**src/rtl/pe_ctrl_pkg.sv**
```systemverilog
// -----------------------------------------------------------------------------
// pe_ctrl_pkg
// Shared definitions for the PE tile controller:
//   - state_e  : controller FSM state encoding (3 bits)
//   - calc_kw  : counter width needed to hold values 0..max_val
// -----------------------------------------------------------------------------
package pe_ctrl_pkg;

  typedef enum logic [2:0] {
    ST_IDLE   = 3'd0,
    ST_CLEAR  = 3'd1,
    ST_STREAM = 3'd2,
    ST_DRAIN  = 3'd3,
    ST_OUTPUT = 3'd4
  } state_e;

  // Bits needed to represent 0..max_val; never less than 1.
  function automatic int calc_kw(input int max_val);
    return (max_val < 1) ? 1 : $clog2(max_val + 1);
  endfunction

endpackage

```
**src/rtl/pe_ctrl_beat_cnt.sv**
```systemverilog
// -----------------------------------------------------------------------------
// pe_ctrl_beat_cnt
// Loadable down-counter with zero / one flags. Load has priority over
// decrement; decrement stops at zero.
// Ports:
//   clk, rst     clock, asynchronous active-low reset
//   i_load       load i_load_val
//   i_load_val   [W-1:0] value to load
//   i_dec        decrement by one (ignored while zero)
//   o_zero       count == 0
//   o_one        count == 1
// -----------------------------------------------------------------------------
module pe_ctrl_beat_cnt #(
  parameter int W = 8
) (
  input  logic         clk,
  input  logic         rst,
  input  logic         i_load,
  input  logic [W-1:0] i_load_val,
  input  logic         i_dec,
  output logic         o_zero,
  output logic         o_one
);

  logic [W-1:0] r_count;

  // NOTE: sequential state uses non-blocking assignments so every flop
  // samples the pre-edge value of its inputs regardless of process order.
  always_ff @(posedge clk or negedge rst) begin
    if (!rst) begin
      r_count <= '0;
    end else if (i_load) begin
      r_count <= i_load_val;
    end else if (i_dec && (r_count != '0)) begin
      r_count <= r_count - W'(1);
    end
  end

  assign o_zero = (r_count == '0);
  assign o_one  = (r_count == W'(1));

endmodule

```
**src/rtl/pe_tile_controller.sv**
```systemverilog
// -----------------------------------------------------------------------------
// pe_tile_controller
// Sequences one reduction tile of length K over a NUM_MACS-lane PE:
// clear accumulators, stream K operand beats, drain the MAC pipeline,
// capture the accumulators and hand them downstream.
//
// Ports:
//   clk, rst                      clock, asynchronous active-low reset
//   start, cfg_k_len              tile request and length (clamped to K_MAX)
//   busy, done                    not-IDLE flag, result-handshake pulse
//   in_valid/in_ready             operand beat handshake
//   in_a_flat, in_b_flat          signed operand lanes
//   pe_rst_acc                    PE accumulator clear
//   pe_a_flat, pe_b_flat          registered operands to the PE
//   pe_results_flat               PE accumulators
//   res_valid/res_ready, res_flat result handshake and captured results
//   stall_cnt                     only with PE_CTRL_STALL_CNT_EN defined
//
// Optional feature macro: PE_CTRL_STALL_CNT_EN (adds stall_cnt output).
// -----------------------------------------------------------------------------
module pe_tile_controller
  import pe_ctrl_pkg::*;
#(
  parameter int DATA_WIDTH  = 16,
  parameter int NUM_MACS    = 4,
  parameter int K_MAX       = 1024,
  parameter int MAC_LATENCY = 1,
  localparam int KW         = calc_kw(K_MAX)
) (
  input  logic                           clk,
  input  logic                           rst,
  input  logic                           start,
  input  logic [KW-1:0]                  cfg_k_len,
  output logic                           busy,
  output logic                           done,
  input  logic                           in_valid,
  output logic                           in_ready,
  input  logic [NUM_MACS*DATA_WIDTH-1:0] in_a_flat,
  input  logic [NUM_MACS*DATA_WIDTH-1:0] in_b_flat,
  output logic                           pe_rst_acc,
  output logic [NUM_MACS*DATA_WIDTH-1:0] pe_a_flat,
  output logic [NUM_MACS*DATA_WIDTH-1:0] pe_b_flat,
  input  logic [NUM_MACS*2*DATA_WIDTH-1:0] pe_results_flat,
  output logic                           res_valid,
  input  logic                           res_ready,
  output logic [NUM_MACS*2*DATA_WIDTH-1:0] res_flat
`ifdef PE_CTRL_STALL_CNT_EN
  ,
  output logic [31:0]                    stall_cnt
`endif
);

  localparam int DCW = calc_kw(MAC_LATENCY);
  localparam int OW  = NUM_MACS * DATA_WIDTH;
  localparam int RW  = NUM_MACS * 2 * DATA_WIDTH;

  state_e          r_state;
  state_e          w_next_state;
  logic [OW-1:0]   r_pe_a;
  logic [OW-1:0]   r_pe_b;
  logic [RW-1:0]   r_res;

  logic            w_accept_start;
  logic            w_beat;
  logic [KW-1:0]   w_k_clamped;
  logic            w_beat_zero;
  logic            w_beat_one;
  logic            w_drain_load;
  logic            w_drain_zero;
  logic            w_unused_drain_one;

  assign w_accept_start = (r_state == ST_IDLE) && start;
  assign w_beat         = (r_state == ST_STREAM) && in_valid;
  assign w_k_clamped    = (cfg_k_len > KW'(K_MAX)) ? KW'(K_MAX) : cfg_k_len;
  // Load the drain counter on the single transition into DRAIN.
  assign w_drain_load   = (w_next_state == ST_DRAIN) && (r_state != ST_DRAIN);

  // Beat counter doubles as the latched tile length: loaded on start, it is
  // the only copy of k_len, so later cfg_k_len changes cannot reach the tile.
  pe_ctrl_beat_cnt #(.W(KW)) u_beat_cnt (
    .clk        (clk),
    .rst        (rst),
    .i_load     (w_accept_start),
    .i_load_val (w_k_clamped),
    .i_dec      (w_beat),
    .o_zero     (w_beat_zero),
    .o_one      (w_beat_one)
  );

  // Loaded with MAC_LATENCY; DRAIN ends when it reaches zero, giving
  // MAC_LATENCY+1 drain cycles. Only the zero flag is needed here.
  pe_ctrl_beat_cnt #(.W(DCW)) u_drain_cnt (
    .clk        (clk),
    .rst        (rst),
    .i_load     (w_drain_load),
    .i_load_val (DCW'(MAC_LATENCY)),
    .i_dec      (r_state == ST_DRAIN),
    .o_zero     (w_drain_zero),
    .o_one      (w_unused_drain_one)
  );

  always_ff @(posedge clk or negedge rst) begin
    if (!rst) begin
      r_state <= ST_IDLE;
    end else begin
      r_state <= w_next_state;
    end
  end

  // NOTE: every output of this block gets a default before the case so no
  // path leaves a signal unassigned, which would otherwise infer a latch.
  always_comb begin
    w_next_state = r_state;
    busy         = 1'b1;
    in_ready     = 1'b0;
    pe_rst_acc   = 1'b0;
    res_valid    = 1'b0;
    done         = 1'b0;
    unique case (r_state)
      ST_IDLE: begin
        busy = 1'b0;
        if (start) w_next_state = ST_CLEAR;
      end
      ST_CLEAR: begin
        pe_rst_acc   = 1'b1;
        w_next_state = w_beat_zero ? ST_DRAIN : ST_STREAM;
      end
      ST_STREAM: begin
        in_ready = 1'b1;
        if (in_valid && w_beat_one) w_next_state = ST_DRAIN;
      end
      ST_DRAIN: begin
        if (w_drain_zero) w_next_state = ST_OUTPUT;
      end
      ST_OUTPUT: begin
        res_valid = 1'b1;
        if (res_ready) begin
          done         = 1'b1;
          w_next_state = ST_IDLE;
        end
      end
      default: w_next_state = ST_IDLE;
    endcase
  end

  // Zero operands on every non-beat cycle keep the free-running MACs idle.
  always_ff @(posedge clk or negedge rst) begin
    if (!rst) begin
      r_pe_a <= '0;
      r_pe_b <= '0;
    end else begin
      r_pe_a <= w_beat ? in_a_flat : '0;
      r_pe_b <= w_beat ? in_b_flat : '0;
    end
  end

  // Capture on the last drain cycle, when the final beat has landed.
  always_ff @(posedge clk or negedge rst) begin
    if (!rst) begin
      r_res <= '0;
    end else if ((r_state == ST_DRAIN) && w_drain_zero) begin
      r_res <= pe_results_flat;
    end
  end

  assign pe_a_flat = r_pe_a;
  assign pe_b_flat = r_pe_b;
  assign res_flat  = r_res;

`ifdef PE_CTRL_STALL_CNT_EN
  logic [31:0] r_stall_cnt;
  logic        w_stall;

  assign w_stall = ((r_state == ST_STREAM) && !in_valid) ||
                   ((r_state == ST_OUTPUT) && !res_ready);

  always_ff @(posedge clk or negedge rst) begin
    if (!rst) begin
      r_stall_cnt <= '0;
    end else if (w_accept_start) begin
      r_stall_cnt <= '0;
    end else if (w_stall && (r_stall_cnt != '1)) begin
      r_stall_cnt <= r_stall_cnt + 32'd1;
    end
  end

  assign stall_cnt = r_stall_cnt;
`endif

endmodule

```
**config.mk**
```make
export PLATFORM = ihp-sg13g2
export DESIGN_NAME = pe_tile_controller
export DESIGN_NICKNAME = d
export VERILOG_FILES = /design/src/rtl/pe_ctrl_pkg.sv /design/src/rtl/pe_ctrl_beat_cnt.sv /design/src/rtl/pe_tile_controller.sv
export SDC_FILE = /design/constraint.sdc
export NUM_CORES = 1
export LEC_CHECK = 0
export BUFFER_PORTS_ARGS = -buffer_cell sg13g2_buf_4
export CORE_ASPECT_RATIO = 1.2
export CORE_MARGIN = 30
export CORE_UTILIZATION = 42
export DETAILED_ROUTE_END_ITERATION = 6
export GPL_TIMING_DRIVEN = 0
export PLACE_DENSITY = 0.77
export SYNTH_ARGS = -nofsm -noshare
export SYNTH_HDL_FRONTEND = slang
export SYNTH_SLANG_ARGS = --single-unit
```
**constraint.sdc**
```tcl
create_clock -name clk -period 1.1 [get_ports clk]
set_clock_uncertainty 0.1 [all_clocks]
set_input_delay 0.22 -clock clk [delete_from_list [all_inputs] [get_ports clk]]
set_output_delay 0.22 -clock clk [all_outputs]
set_load 0.05 [all_outputs]
```
**ihp-sg13g2_excerpts/config.mk**
```make
# Some lines of ihp-sg13g2/config.mk
# A value set with ?= is a default, which the design's own settings replace.
export DONT_USE_CELLS += \
sg13g2_lgcp_1 \
sg13g2_sighold \
sg13g2_slgcp_1 \
sg13g2_dfrbp_2
export CORE_MARGIN ?= 17.5
export PLACE_DENSITY ?= 0.65
export MIN_ROUTING_LAYER    ?= Metal2
export MAX_ROUTING_LAYER    ?= Metal5
```
**ihp-sg13g2_excerpts/tech.lef**
```lef
# Some lines of ihp-sg13g2/lef/sg13g2_tech.lef
LAYER Metal1
  TYPE ROUTING ;
  DIRECTION HORIZONTAL ;
  PITCH 0.42 ;
  WIDTH 0.16 ;
END Metal1
LAYER Metal2
  TYPE ROUTING ;
  DIRECTION VERTICAL ;
  PITCH 0.48 ;
  WIDTH 0.20 ;
END Metal2
LAYER Metal3
  TYPE ROUTING ;
  DIRECTION HORIZONTAL ;
  PITCH 0.42 ;
  WIDTH 0.20 ;
END Metal3
LAYER Metal4
  TYPE ROUTING ;
  DIRECTION VERTICAL ;
  PITCH 0.48 ;
  WIDTH 0.20 ;
END Metal4
LAYER Metal5
  TYPE ROUTING ;
  DIRECTION HORIZONTAL ;
  PITCH 0.42 ;
  WIDTH 0.20 ;
END Metal5
# Some lines of ihp-sg13g2/lef/sg13g2_stdcell.lef
SITE CoreSite
  CLASS CORE ;
  SIZE 0.48 BY 3.78 ;
END CoreSite
```
**ihp-sg13g2_excerpts/setRC.tcl**
```tcl
# Some lines of ihp-sg13g2/setRC.tcl
# Resistance in kohm and capacitance in pF, per um of wire. Final timing uses extracted values instead.
set_layer_rc -layer Metal2 -resistance 2.53519E-03 -capacitance 1.69121E-04
set_layer_rc -layer Metal3 -resistance 1.54329E-03 -capacitance 1.82832E-04
set_layer_rc -layer Metal4 -resistance 6.31424E-04 -capacitance 1.66454E-04
set_layer_rc -layer Metal5 -resistance 6.84051E-04 -capacitance 8.57431E-05
set_wire_rc -signal -resistance 2.07259E-03 -capacitance 1.73072E-04
set_wire_rc -clock -resistance 2.48603E-03 -capacitance 1.44812E-04
```
**ihp-sg13g2_excerpts/cells.lib**
```liberty
/* An excerpt, not the whole library; the values are those that the flow read. It holds, for a
   selection of cell families, the type with the most total area after synthesis of run 1. Some
   cells of the worst setup path after layout of run 1 are included. Some of that path's arcs have
   their delay table, in full. Further tables are examples, with their first few index points only.
   Everything else is left out. */
/* ihp-sg13g2/lib/sg13g2_stdcell_typ_1p20V_25C.lib */
library (sg13g2_stdcell_typ_1p20V_25C) {
  delay_model : table_lookup;
  capacitive_load_unit (1,pf);
  leakage_power_unit : "1pW";
  time_unit : "1ns";
  voltage_unit : "1V";
  nom_temperature : 25;
  nom_voltage : 1.2;
  operating_conditions (sg13g2_stdcell_typ_1p20V_25C) {
    process : 1;
    temperature : 25;
    voltage : 1.2;
  }
  lu_table_template (TIMING_DELAY_7x7ds1) {
    variable_1 : input_net_transition;
    variable_2 : total_output_net_capacitance;
  }
  power_lut_template (passive_POWER_7x1ds1) {
    variable_1 : input_transition_time;
  }
  cell (sg13g2_and2_1) {
    area : 9.072;
    cell_leakage_power : 137.61;
    pin (X) {
      direction : "output";
      function : "(A*B)";
    }
    pin (A) {
      direction : "input";
      capacitance : 0.00254256;
    }
    pin (B) {
      direction : "input";
      capacitance : 0.00253612;
    }
  }
  cell (sg13g2_buf_8) {
    area : 23.5872;
    pin (X) {
      direction : "output";
      function : "A";
      timing () {
        related_pin : "A";
        timing_sense : positive_unate;
        timing_type : combinational;
        cell_rise (TIMING_DELAY_7x7ds1) {
          index_1 ("0.0186, 0.0966, 0.174, 0.3294, 0.6408, 1.263, 2.5074");
          index_2 ("0.001, 0.1872, 0.312, 0.5184, 0.864, 1.44, 2.4");
          values ( \
            "0.0558704, 0.128711, 0.172578, 0.244419, 0.365035, 0.565099, 0.898737", \
            "0.0936785, 0.167695, 0.211413, 0.283443, 0.403843, 0.604508, 0.938082", \
            "0.118276, 0.194256, 0.23788, 0.309986, 0.430223, 0.630608, 0.964049", \
            "0.153844, 0.234287, 0.277558, 0.348997, 0.468887, 0.668695, 1.00243", \
            "0.202884, 0.292883, 0.335451, 0.406911, 0.526009, 0.725633, 1.05896", \
            "0.269509, 0.377137, 0.419155, 0.489546, 0.608051, 0.806617, 1.13888", \
            "0.359444, 0.487487, 0.536873, 0.606497, 0.725066, 0.923544, 1.25452" \
          );
        }
      }
    }
    pin (A) {
      direction : "input";
      capacitance : 0.00856578;
    }
  }
  cell (sg13g2_dfrbpq_1) {
    area : 48.9888;
    cell_leakage_power : 510.516;
    pin (Q) {
      direction : "output";
      function : "IQ";
    }
    pin (CLK) {
      direction : "input";
      capacitance : 0.00276968;
      internal_power () {
        rise_power (passive_POWER_7x1ds1) {
          index_1 ("0.0186, 0.0966");
          values ( \
            "0.0110468, 0.0106605" \
          );
        }
      }
    }
    pin (D) {
      direction : "input";
      capacitance : 0.00141962;
    }
    pin (RESET_B) {
      direction : "input";
      capacitance : 0.00508666;
    }
    ff (IQ,IQN) {
      clear : "RESET_B'";
      clocked_on : "CLK";
      next_state : "D";
    }
  }
  cell (sg13g2_mux2_1) {
    area : 18.144;
    cell_leakage_power : 246.339;
    pin (X) {
      direction : "output";
      function : "(!S*A0)+(S*A1)";
    }
    pin (A0) {
      direction : "input";
      capacitance : 0.00278055;
    }
    pin (A1) {
      direction : "input";
      capacitance : 0.00288461;
    }
    pin (S) {
      direction : "input";
      capacitance : 0.00505031;
    }
  }
  cell (sg13g2_nor2b_2) {
    area : 12.7008;
    pin (Y) {
      direction : "output";
      function : "!(A+!B_N)";
      timing () {
        related_pin : "B_N";
        timing_sense : positive_unate;
        timing_type : combinational;
        cell_rise (TIMING_DELAY_7x7ds1) {
          index_1 ("0.0186, 0.0966, 0.174, 0.3294, 0.6408, 1.263, 2.5074");
          index_2 ("0.001, 0.0468, 0.078, 0.1296, 0.216, 0.36, 0.6");
          values ( \
            "0.0785573, 0.213982, 0.30378, 0.452294, 0.700361, 1.11411, 1.80351", \
            "0.116584, 0.252127, 0.34221, 0.490906, 0.739416, 1.15316, 1.84362", \
            "0.14183, 0.278166, 0.368214, 0.51686, 0.765546, 1.17908, 1.86885", \
            "0.178896, 0.316831, 0.406917, 0.555457, 0.803968, 1.21797, 1.90772", \
            "0.230183, 0.372619, 0.462722, 0.611102, 0.859727, 1.27363, 1.96328", \
            "0.299348, 0.451771, 0.541562, 0.690273, 0.938432, 1.35275, 2.04218", \
            "0.39223, 0.563752, 0.653312, 0.801278, 1.05065, 1.46385, 2.15312" \
          );
        }
      }
    }
    pin (A) {
      direction : "input";
      capacitance : 0.00567165;
    }
    pin (B_N) {
      direction : "input";
      capacitance : 0.00268047;
    }
  }
}
```
* Cells and area after synthesis of run 1, for the excerpt's cell types
** Cells by type
- dfrbpq_1 :: count 271, total area 13276.0 um2
- mux2_1 :: count 128, total area 2322.4 um2
- and2_1 :: count 132, total area 1197.5 um2
- buf_8 :: count 13, total area 306.6 um2
- nor2b_2 :: count 1, total area 12.7 um2
- other types (24) :: count 124, total area 1180.9 um2
- all cells :: count 669, total area 18296.1 um2

* Worst setup path after layout of run 1, arc by arc
Loads are pin plus wire capacitance. Wire resistance can move a delay away from a plain table lookup.
** Start of the path
- Path type :: register to register
- Launch clock arrival :: 0.2957 ns
** Arc by arc
- dfrbpq_2 :: arc CLK -> Q, edges rise -> rise, wire delay to the input 0.0000 ns, input slew 0.0270 ns, fanout 2, output load 0.0100 pF, cell delay 0.1856 ns
- nor2b_2 :: arc B_N -> Y, edges rise -> rise, wire delay to the input 0.0001 ns, input slew 0.0348 ns, fanout 2, output load 0.0165 pF, cell delay 0.1322 ns
- buf_8 :: arc A -> X, edges rise -> rise, wire delay to the input 0.0002 ns, input slew 0.0876 ns, fanout 2, output load 0.0262 pF, cell delay 0.0993 ns
- buf_16 :: arc A -> X, edges rise -> rise, wire delay to the input 0.0002 ns, input slew 0.0290 ns, fanout 3, output load 0.0300 pF, cell delay 0.0667 ns
- buf_1 :: arc A -> X, edges rise -> rise, wire delay to the input 0.0002 ns, input slew 0.0217 ns, fanout 1, output load 0.0066 pF, cell delay 0.0674 ns
- and2_2 :: arc A -> X, edges rise -> rise, wire delay to the input 0.0001 ns, input slew 0.0358 ns, fanout 2, output load 0.0222 pF, cell delay 0.1259 ns
- buf_2 :: arc A -> X, edges rise -> rise, wire delay to the input 0.0005 ns, input slew 0.0611 ns, fanout 1, output load 0.0126 pF, cell delay 0.0943 ns
- buf_8 :: arc A -> X, edges rise -> rise, wire delay to the input 0.0003 ns, input slew 0.0378 ns, fanout 2, output load 0.0346 pF, cell delay 0.0782 ns
- buf_16 :: arc A -> X, edges rise -> rise, wire delay to the input 0.0006 ns, input slew 0.0304 ns, fanout 4, output load 0.0882 pF, cell delay 0.0782 ns
- buf_16 :: arc A -> X, edges rise -> rise, wire delay to the input 0.0026 ns, input slew 0.0352 ns, fanout 3, output load 0.0415 pF, cell delay 0.0717 ns
- buf_16 :: arc A -> X, edges rise -> rise, wire delay to the input 0.0010 ns, input slew 0.0246 ns, fanout 8, output load 0.0386 pF, cell delay 0.0660 ns
- and2_2 :: arc A -> X, edges rise -> rise, wire delay to the input 0.0014 ns, input slew 0.0234 ns, fanout 1, output load 0.0141 pF, cell delay 0.1065 ns
** At the end point
- Arrival :: 1.4753 ns
- Required time :: 1.1734 ns
- Path slack :: -0.3020 ns

==> impl_metrics.tcl, run 1 <==
set metrics [dict create \
    outcome "finished, violations left" \
    violations "setup timing" \
    syn_inst 669 \
    fillers 1173 \
    post-route-worst-setup-slack_ns -0.302 \
    yosysTopAreaCell "dfrbpq_1" \
    cp_num_cells 11 \
    grt_first_pass_wirelength_um 99100 \
    max_freq_ghz 0.713 \
    crit_family "buffers and inverters" \
    finalSetupViolations 270 \
    critPathRequiredTime_ns 1.17 \
    fp.dieW_um 251 \
    crit_chain "nor2b_2 > buf_8 > buf_16 > buf_1 > and2_2 > buf_2 > buf_8 > buf_16 > buf_16 > buf_16 > and2_2" \
    final_util_pct 81.4 \
    drtPass1Iterations 4 \
    drt_iter0_markers 650 \
    drive_above_1_share_pct 45.8 \
    synth_area_leaders "dfrbpq_1, mux2_1, and2_1, buf_8, buf_2" \
    power.density_mw_per_mm2 732 \
    hpwlAfterDp_um 49500 \
    hold_viol 0 \
    finalMaxSlewViolations 0 \
    drc 0 \
    ys_types 29 \
    clockRootBuffer "buf_8" \
    clock_latency_ns 0.30 \
    final_antenna_net_count 0 \
    final.min_clock_period_ns 1.40 \
    metal4_length_um 2850 \
    die-area_mm2 0.0723 \
    r2r-end "pe_b_flat[54]" \
    cts_sinks 271 \
    layout.nets 1849 \
    stdcell_count 1582 \
    tap_cells 0 \
    ff2ff_path_depth 11 \
    vias 9673 \
    crit_path_frequent_cell "buf_16" \
    multi_input_area_mm2 0.00447 \
    io_pins 533 \
    area_growth_pct 91.9 \
    antenna_cells 0 \
    gp_congestion 0.633 \
    final_common_cell "buf_4" \
    syn-cell-area_mm2 0.0183 \
    vdd_drop_max_mv 25.3 \
    cts_buffer_depth 3 \
    syn_area_per_cell_um2 27.3 \
    critical-path-max-stage-delay_ns 0.19 \
    start_util_pct 42.4 \
    setup.worst_path.end_class "register" \
    mostFrequentLayoutCells "buf_4, dfrbpq_1, dlygate4sd3_1" \
    busiest_layer "Metal2" \
    placedCellCount 1281 \
    yosysSeqAreaShare_pct 72.6 \
    crit_type "reg -> reg" \
    rsz0062_at_grt "yes" \
    grt_overflow 0 \
    setup_tns_ns -50.97 \
    track_usage_pct 13.0 \
    cp_slowest_cell "dfrbpq_2" \
    use_metal4_pct 0.506 \
    fp.dieH_um 289 \
    worst_slew_pin_slew_ns 0.280 \
    first_global_vias 9679 \
    wl_um 78100 \
    grt_util_metal3_pct 19.7 \
    yosysWarnings 1 \
    rrSetupSlack_ns -0.30 \
    worstSetupStartpoint "r_state[1]" \
    timing.rr.start "r_state[1]" \
    cp.arrival_ns 1.48 \
    path_max_fanout 8 \
    hold_class "in -> reg" \
    maxSlewHeadroom_pct 88.8 \
    critPathLaunchType "register" \
    fin_hold_ws_ns 0.0156 \
    synth_nets 941 \
    metal2_length_um 42300 \
    final-seq-area_mm2 0.0133 \
    port_buffers 530 \
    drv_fanout 0 \
    fin_crit_sh_pct 127 \
    power.total_mw 25.7 \
    core_mm2 0.0431 \
    antenna_found_initial 0 \
    crit_buf_inv 8 \
    wire_per_inst_um 49.4 \
    num_rows 60 \
    cts_tree "done" \
    leakagePower_nw 1040 \
    cts_buffers 43 \
    wl_metal3_um 32800 \
    grt_max_degree 9 \
    endpoint "pe_b_flat[54]" \
    metal2_usage_pct 32.9 \
    cts.reportedPaths.clkPinSlew_ns 0.03 \
    synth_top_area_share_pct 72.6 \
    htree_levels 3 \
    vias_per_cell 6.11 \
    maxCapViolations 0 \
    ys_ff_latch 271 \
]
## per-stage QoR
stage / setup slack (ns) / cell area [um^2]
floorplan: -0.0509 / 18500
global placement: -1.21 / 26200
detailed placement: -0.908 / 26800
CTS: -0.224 / 33800
global route: -0.360 / 35100
finish: -0.302 / 35100
## power by group
group | internal [mW] | switching, mW
combinational | 1.55 | 1.26
sequential | 13.7 | 0.163
clock | 5.87 | 3.15
## registers in the layout, summed over array words and instances, names as in the netlist
register and count:
res_flat 128, pe_b_flat 64, u_drain_cnt.o_one 1, r_state 3
pe_a_flat 64, u_beat_cnt.r_count 11
## routing by layer
metal   vias to the layer above  share of wire (%)
Metal1                     4296                  -
Metal2                     4982                 54
Metal3                      387                 42
Metal4                        8                3.7
Metal5                        -               0.18
## kinds of logic (layout without fill, tap and decap cells)
group | Yosys count | count (layout) | synth area share, %
mux | 128 | 128 | 12.7
compound gates | 29 | 29 | 1.53
buf+inv | 50 | 963 | 3.46
flops | 271 | 271 | 72.6
simple gates | 191 | 191 | 9.76
## cell usage after synthesis (all sizes together)
cell type / instances
dfrbpq: 271
and2: 132
mux2: 128
buf: 37
inv: 13
a21oi: 11
o21ai: 10
nand2: 9
nand3: 9
nor2: 8
a22oi: 7
nand2b: 7
nand3b: 6
nor2b: 6
nand4: 4
nor3: 3
nor4: 3
or4: 2
a21o: 1
or2: 1
or3: 1
## timing repair
action                                 4_1_cts  5_1_grt
setup endpoints to repair                  335      329
setup buffers                               51       33
resized for setup                          196       67
hold buffers                               164       32
pin swaps                                  117       40
endpoints found under the hold margin      164       32
## worst min path at each step
stage | cells past startpoint | slack, ns | startpoint | endpoint
5_1_grt | 2 | -0.01 | pe_results_flat[30] | res_flat[30]
3_3_place_gp | 2 | 0.19 | u_beat_cnt.r_count[10] | u_beat_cnt.r_count[10]
4_1_cts | 3 | 0.00004 | cfg_k_len[5] | u_beat_cnt.r_count[5]
2_1_floorplan | 2 | 0.17 | u_beat_cnt.r_count[10] | u_beat_cnt.r_count[10]
3_5_place_dp | 2 | 0.19 | u_beat_cnt.r_count[10] | u_beat_cnt.r_count[10]
6_report | 2 | 0.02 | pe_results_flat[88] | res_flat[88]
## layout make-up
| type | instances | share of cell area, % |
|---|---|---|
| timing repair buffer | 872 | 40.5 |
| sequential | 271 | 37.8 |
| multi-input combinational | 348 | 12.7 |
| clock buffer | 49 | 5.77 |
| buffer | 28 | 2.95 |
| inverter | 13 | 0.217 |
| clock inverter | 1 | 0.0155 |
(Power assumes the default switching activity.)
==> run 2, diff against run 1 <==
BUFFER_PORTS_ARGS = default   (was -buffer_cell sg13g2_buf_4)
CORE_UTILIZATION = 50   (was 42)
DONT_BUFFER_PORTS = 1   (was default)
PLACE_DENSITY = 0.72   (was 0.77)
==> impl_metrics.tcl, run 2 (synthesis gave the netlist of run 1 again) <==
set metrics [dict create \
    outcome "finished, violations left" \
    violations "hold timing, setup timing" \
    area_growth_pct 55.8 \
    drc 0 \
    largest_reg_flops 128 \
    fin_crit_sh_pct 144 \
    maxSlewHeadroom_pct 75.3 \
    final_common_cell "dfrbpq_1" \
    metal4_length_um 2840 \
    power.total_mw 24.7 \
    placed_area_mm2 0.0187 \
    grt_first_pass_wirelength_um 80100 \
    drv_fanout 0 \
    final.min_clock_period_ns 1.59 \
    rrSetupSlack_ns -0.48 \
    start_util_pct 50.5 \
    timing.rr.start "r_state[0]" \
    mostFrequentLayoutCells "dfrbpq_1, dlygate4sd3_1, and2_1, mux2_1, buf_16" \
    vdd_drop_max_mv 9.80 \
    finalSetupViolations 276 \
    crit_chain "inv_2 > nor3_2 > and2_2" \
    layout.nets 1365 \
    hold_class "in -> async" \
    wire_per_inst_um 61.1 \
    gp_congestion 0.655 \
    fin_hold_ws_ns -0.0453 \
    crit_type "reg -> out" \
    design_area_mm2 0.0285 \
    drive_above_1_share_pct 17.8 \
    grt_overflow 0 \
    final_antenna_net_count 0 \
    maxCapViolations 0 \
    critPathLaunchType "register" \
    final-seq-area_mm2 0.0133 \
    critical-path-max-stage-delay_ns 0.39 \
    max_freq_ghz 0.630 \
    post-route-worst-setup-slack_ns -0.486 \
    io_pins 533 \
    fp.dieH_um 270 \
    fp.dieW_um 235 \
    cts_buffer_depth 3 \
    cts_sinks 271 \
    wl_metal3_um 28400 \
    first_global_vias 7127 \
    power.density_mw_per_mm2 868 \
    drtPass1Iterations 5 \
    drt_iter0_markers 716 \
    cts_buffers 43 \
    setup_tns_ns -88.20 \
    multi_input_area_mm2 0.00447 \
    antenna_found_initial 1 \
    critPathRequiredTime_ns 0.78 \
    grt_max_degree 272 \
    vias 7960 \
    cp.arrival_ns 1.27 \
    wl_um 67200 \
    cp_slowest_cell "nor3_2" \
    rsz0062_at_grt "yes" \
    die-area_mm2 0.0632 \
    ff2ff_path_depth 14 \
    clock_latency_ns 0.30 \
    cts_tree "done" \
    crit_family "simple AND/OR/NAND/NOR gates" \
    hpwlAfterDp_um 40600 \
    leakagePower_nw 897 \
    fillers 974 \
    metal2_length_um 35800 \
    path_max_fanout 4 \
    num_rows 55 \
    port_buffers 0 \
    r2r-end "res_flat[126]" \
    clockRootBuffer "buf_8" \
    pre_cts_slack_ns -0.995 \
    worstSetupStartpoint "r_state[2]" \
    htree_levels 3 \
    setup.worst_path.end_class "output port" \
    crit_buf_inv 1 \
    core_mm2 0.0362 \
    finalMaxSlewViolations 0 \
    track_usage_pct 12.1 \
    worst_slew_pin_slew_ns 0.620 \
    cts.reportedPaths.clkPinSlew_ns 0.03 \
    hold_viol 8 \
    vias_per_cell 7.24 \
    tap_cells 0 \
]
==> run 2: cell count changes in the layout (fill, tap and decap cells not counted), moves of 2 or more <==
cell	change
buf_8	+4
dfrbpq_2	-2
dfrbpq_1	+2
buf_4	-530
dlygate4sd3_1	+70
buf_2	-3
nand2b_2	-2
nand2b_1	+2
buf_1	-26
==> run 2: how the worst max path moves through the flow <==
stage	to	slack, ns	depth (start not counted)
floorplan	done	-0.05	3
global placement	u_beat_cnt.r_count[9]	-0.17	7
detailed placement	res_flat[67]	-0.99	9
CTS	done	-0.55	4
global route	res_flat[101]	-0.57	14
finish	done	-0.49	3
==> run 2: routing by layer <==
| layer | global-route usage, % | vias up | share of wire, % |
|---|---|---|---|
| Metal3 | 18.1 | 387 | 42 |
| Metal2 | 31.2 | 4244 | 53 |
| Metal1 | - | 3319 | - |
| Metal4 | 0.288 | 10 | 4.2 |
| Metal5 | 0 | - | 0.098 |
==> run 2: power breakdown <==
group | internal, mW | total, mW | switching (mW)
Clock | 5.87 | 8.94 | 3.07
Sequential | 13.7 | 14.4 | 0.640
Combinational | 0.966 | 1.44 | 0.476
Total | 20.5 | 24.7 | 4.18
==> run 2: area by class of cell <==
cell class              count  share of cell area (%)
diodes                      1                  0.0191
clock buffers              49                    7.11
plain buffers              23                    3.01
flip-flops and latches    271                    46.6
repair buffers            393                    27.2
inverters                  13                   0.357
clock inverters             1                  0.0191
multi-input cells         348                    15.7
==> run 2: through the flow <==
stage | utilization, % | instances | hold WS, ns
after floorplan | - | 669 | 0.172
after global placement | 51.1 | 669 | 0.193
after detailed placement | 51.7 | 700 | 0.195
after CTS | 73.2 | 993 | -0.0633
after global routing | 78.7 | 1099 | 0.0225
final | 78.7 | 1099 | -0.0453
==> run 2: repair_timing <==
item	in CTS	in global routing
setup buffers	84	31
setup endpoints to repair	275	276
gates resized for setup	219	60
pin swaps	101	13
hold buffers	166	100
endpoints found under the hold margin	266	100
==> run 2: worst register-to-register path, delay by kind of cell (launching register included) <==
kind / cells / stage delay (ns)
buffers and inverters: 11 / 0.84
DFF: 1 / 0.21
muxes: 1 / 0.17
and+or+nand+nor: 2 / 0.13
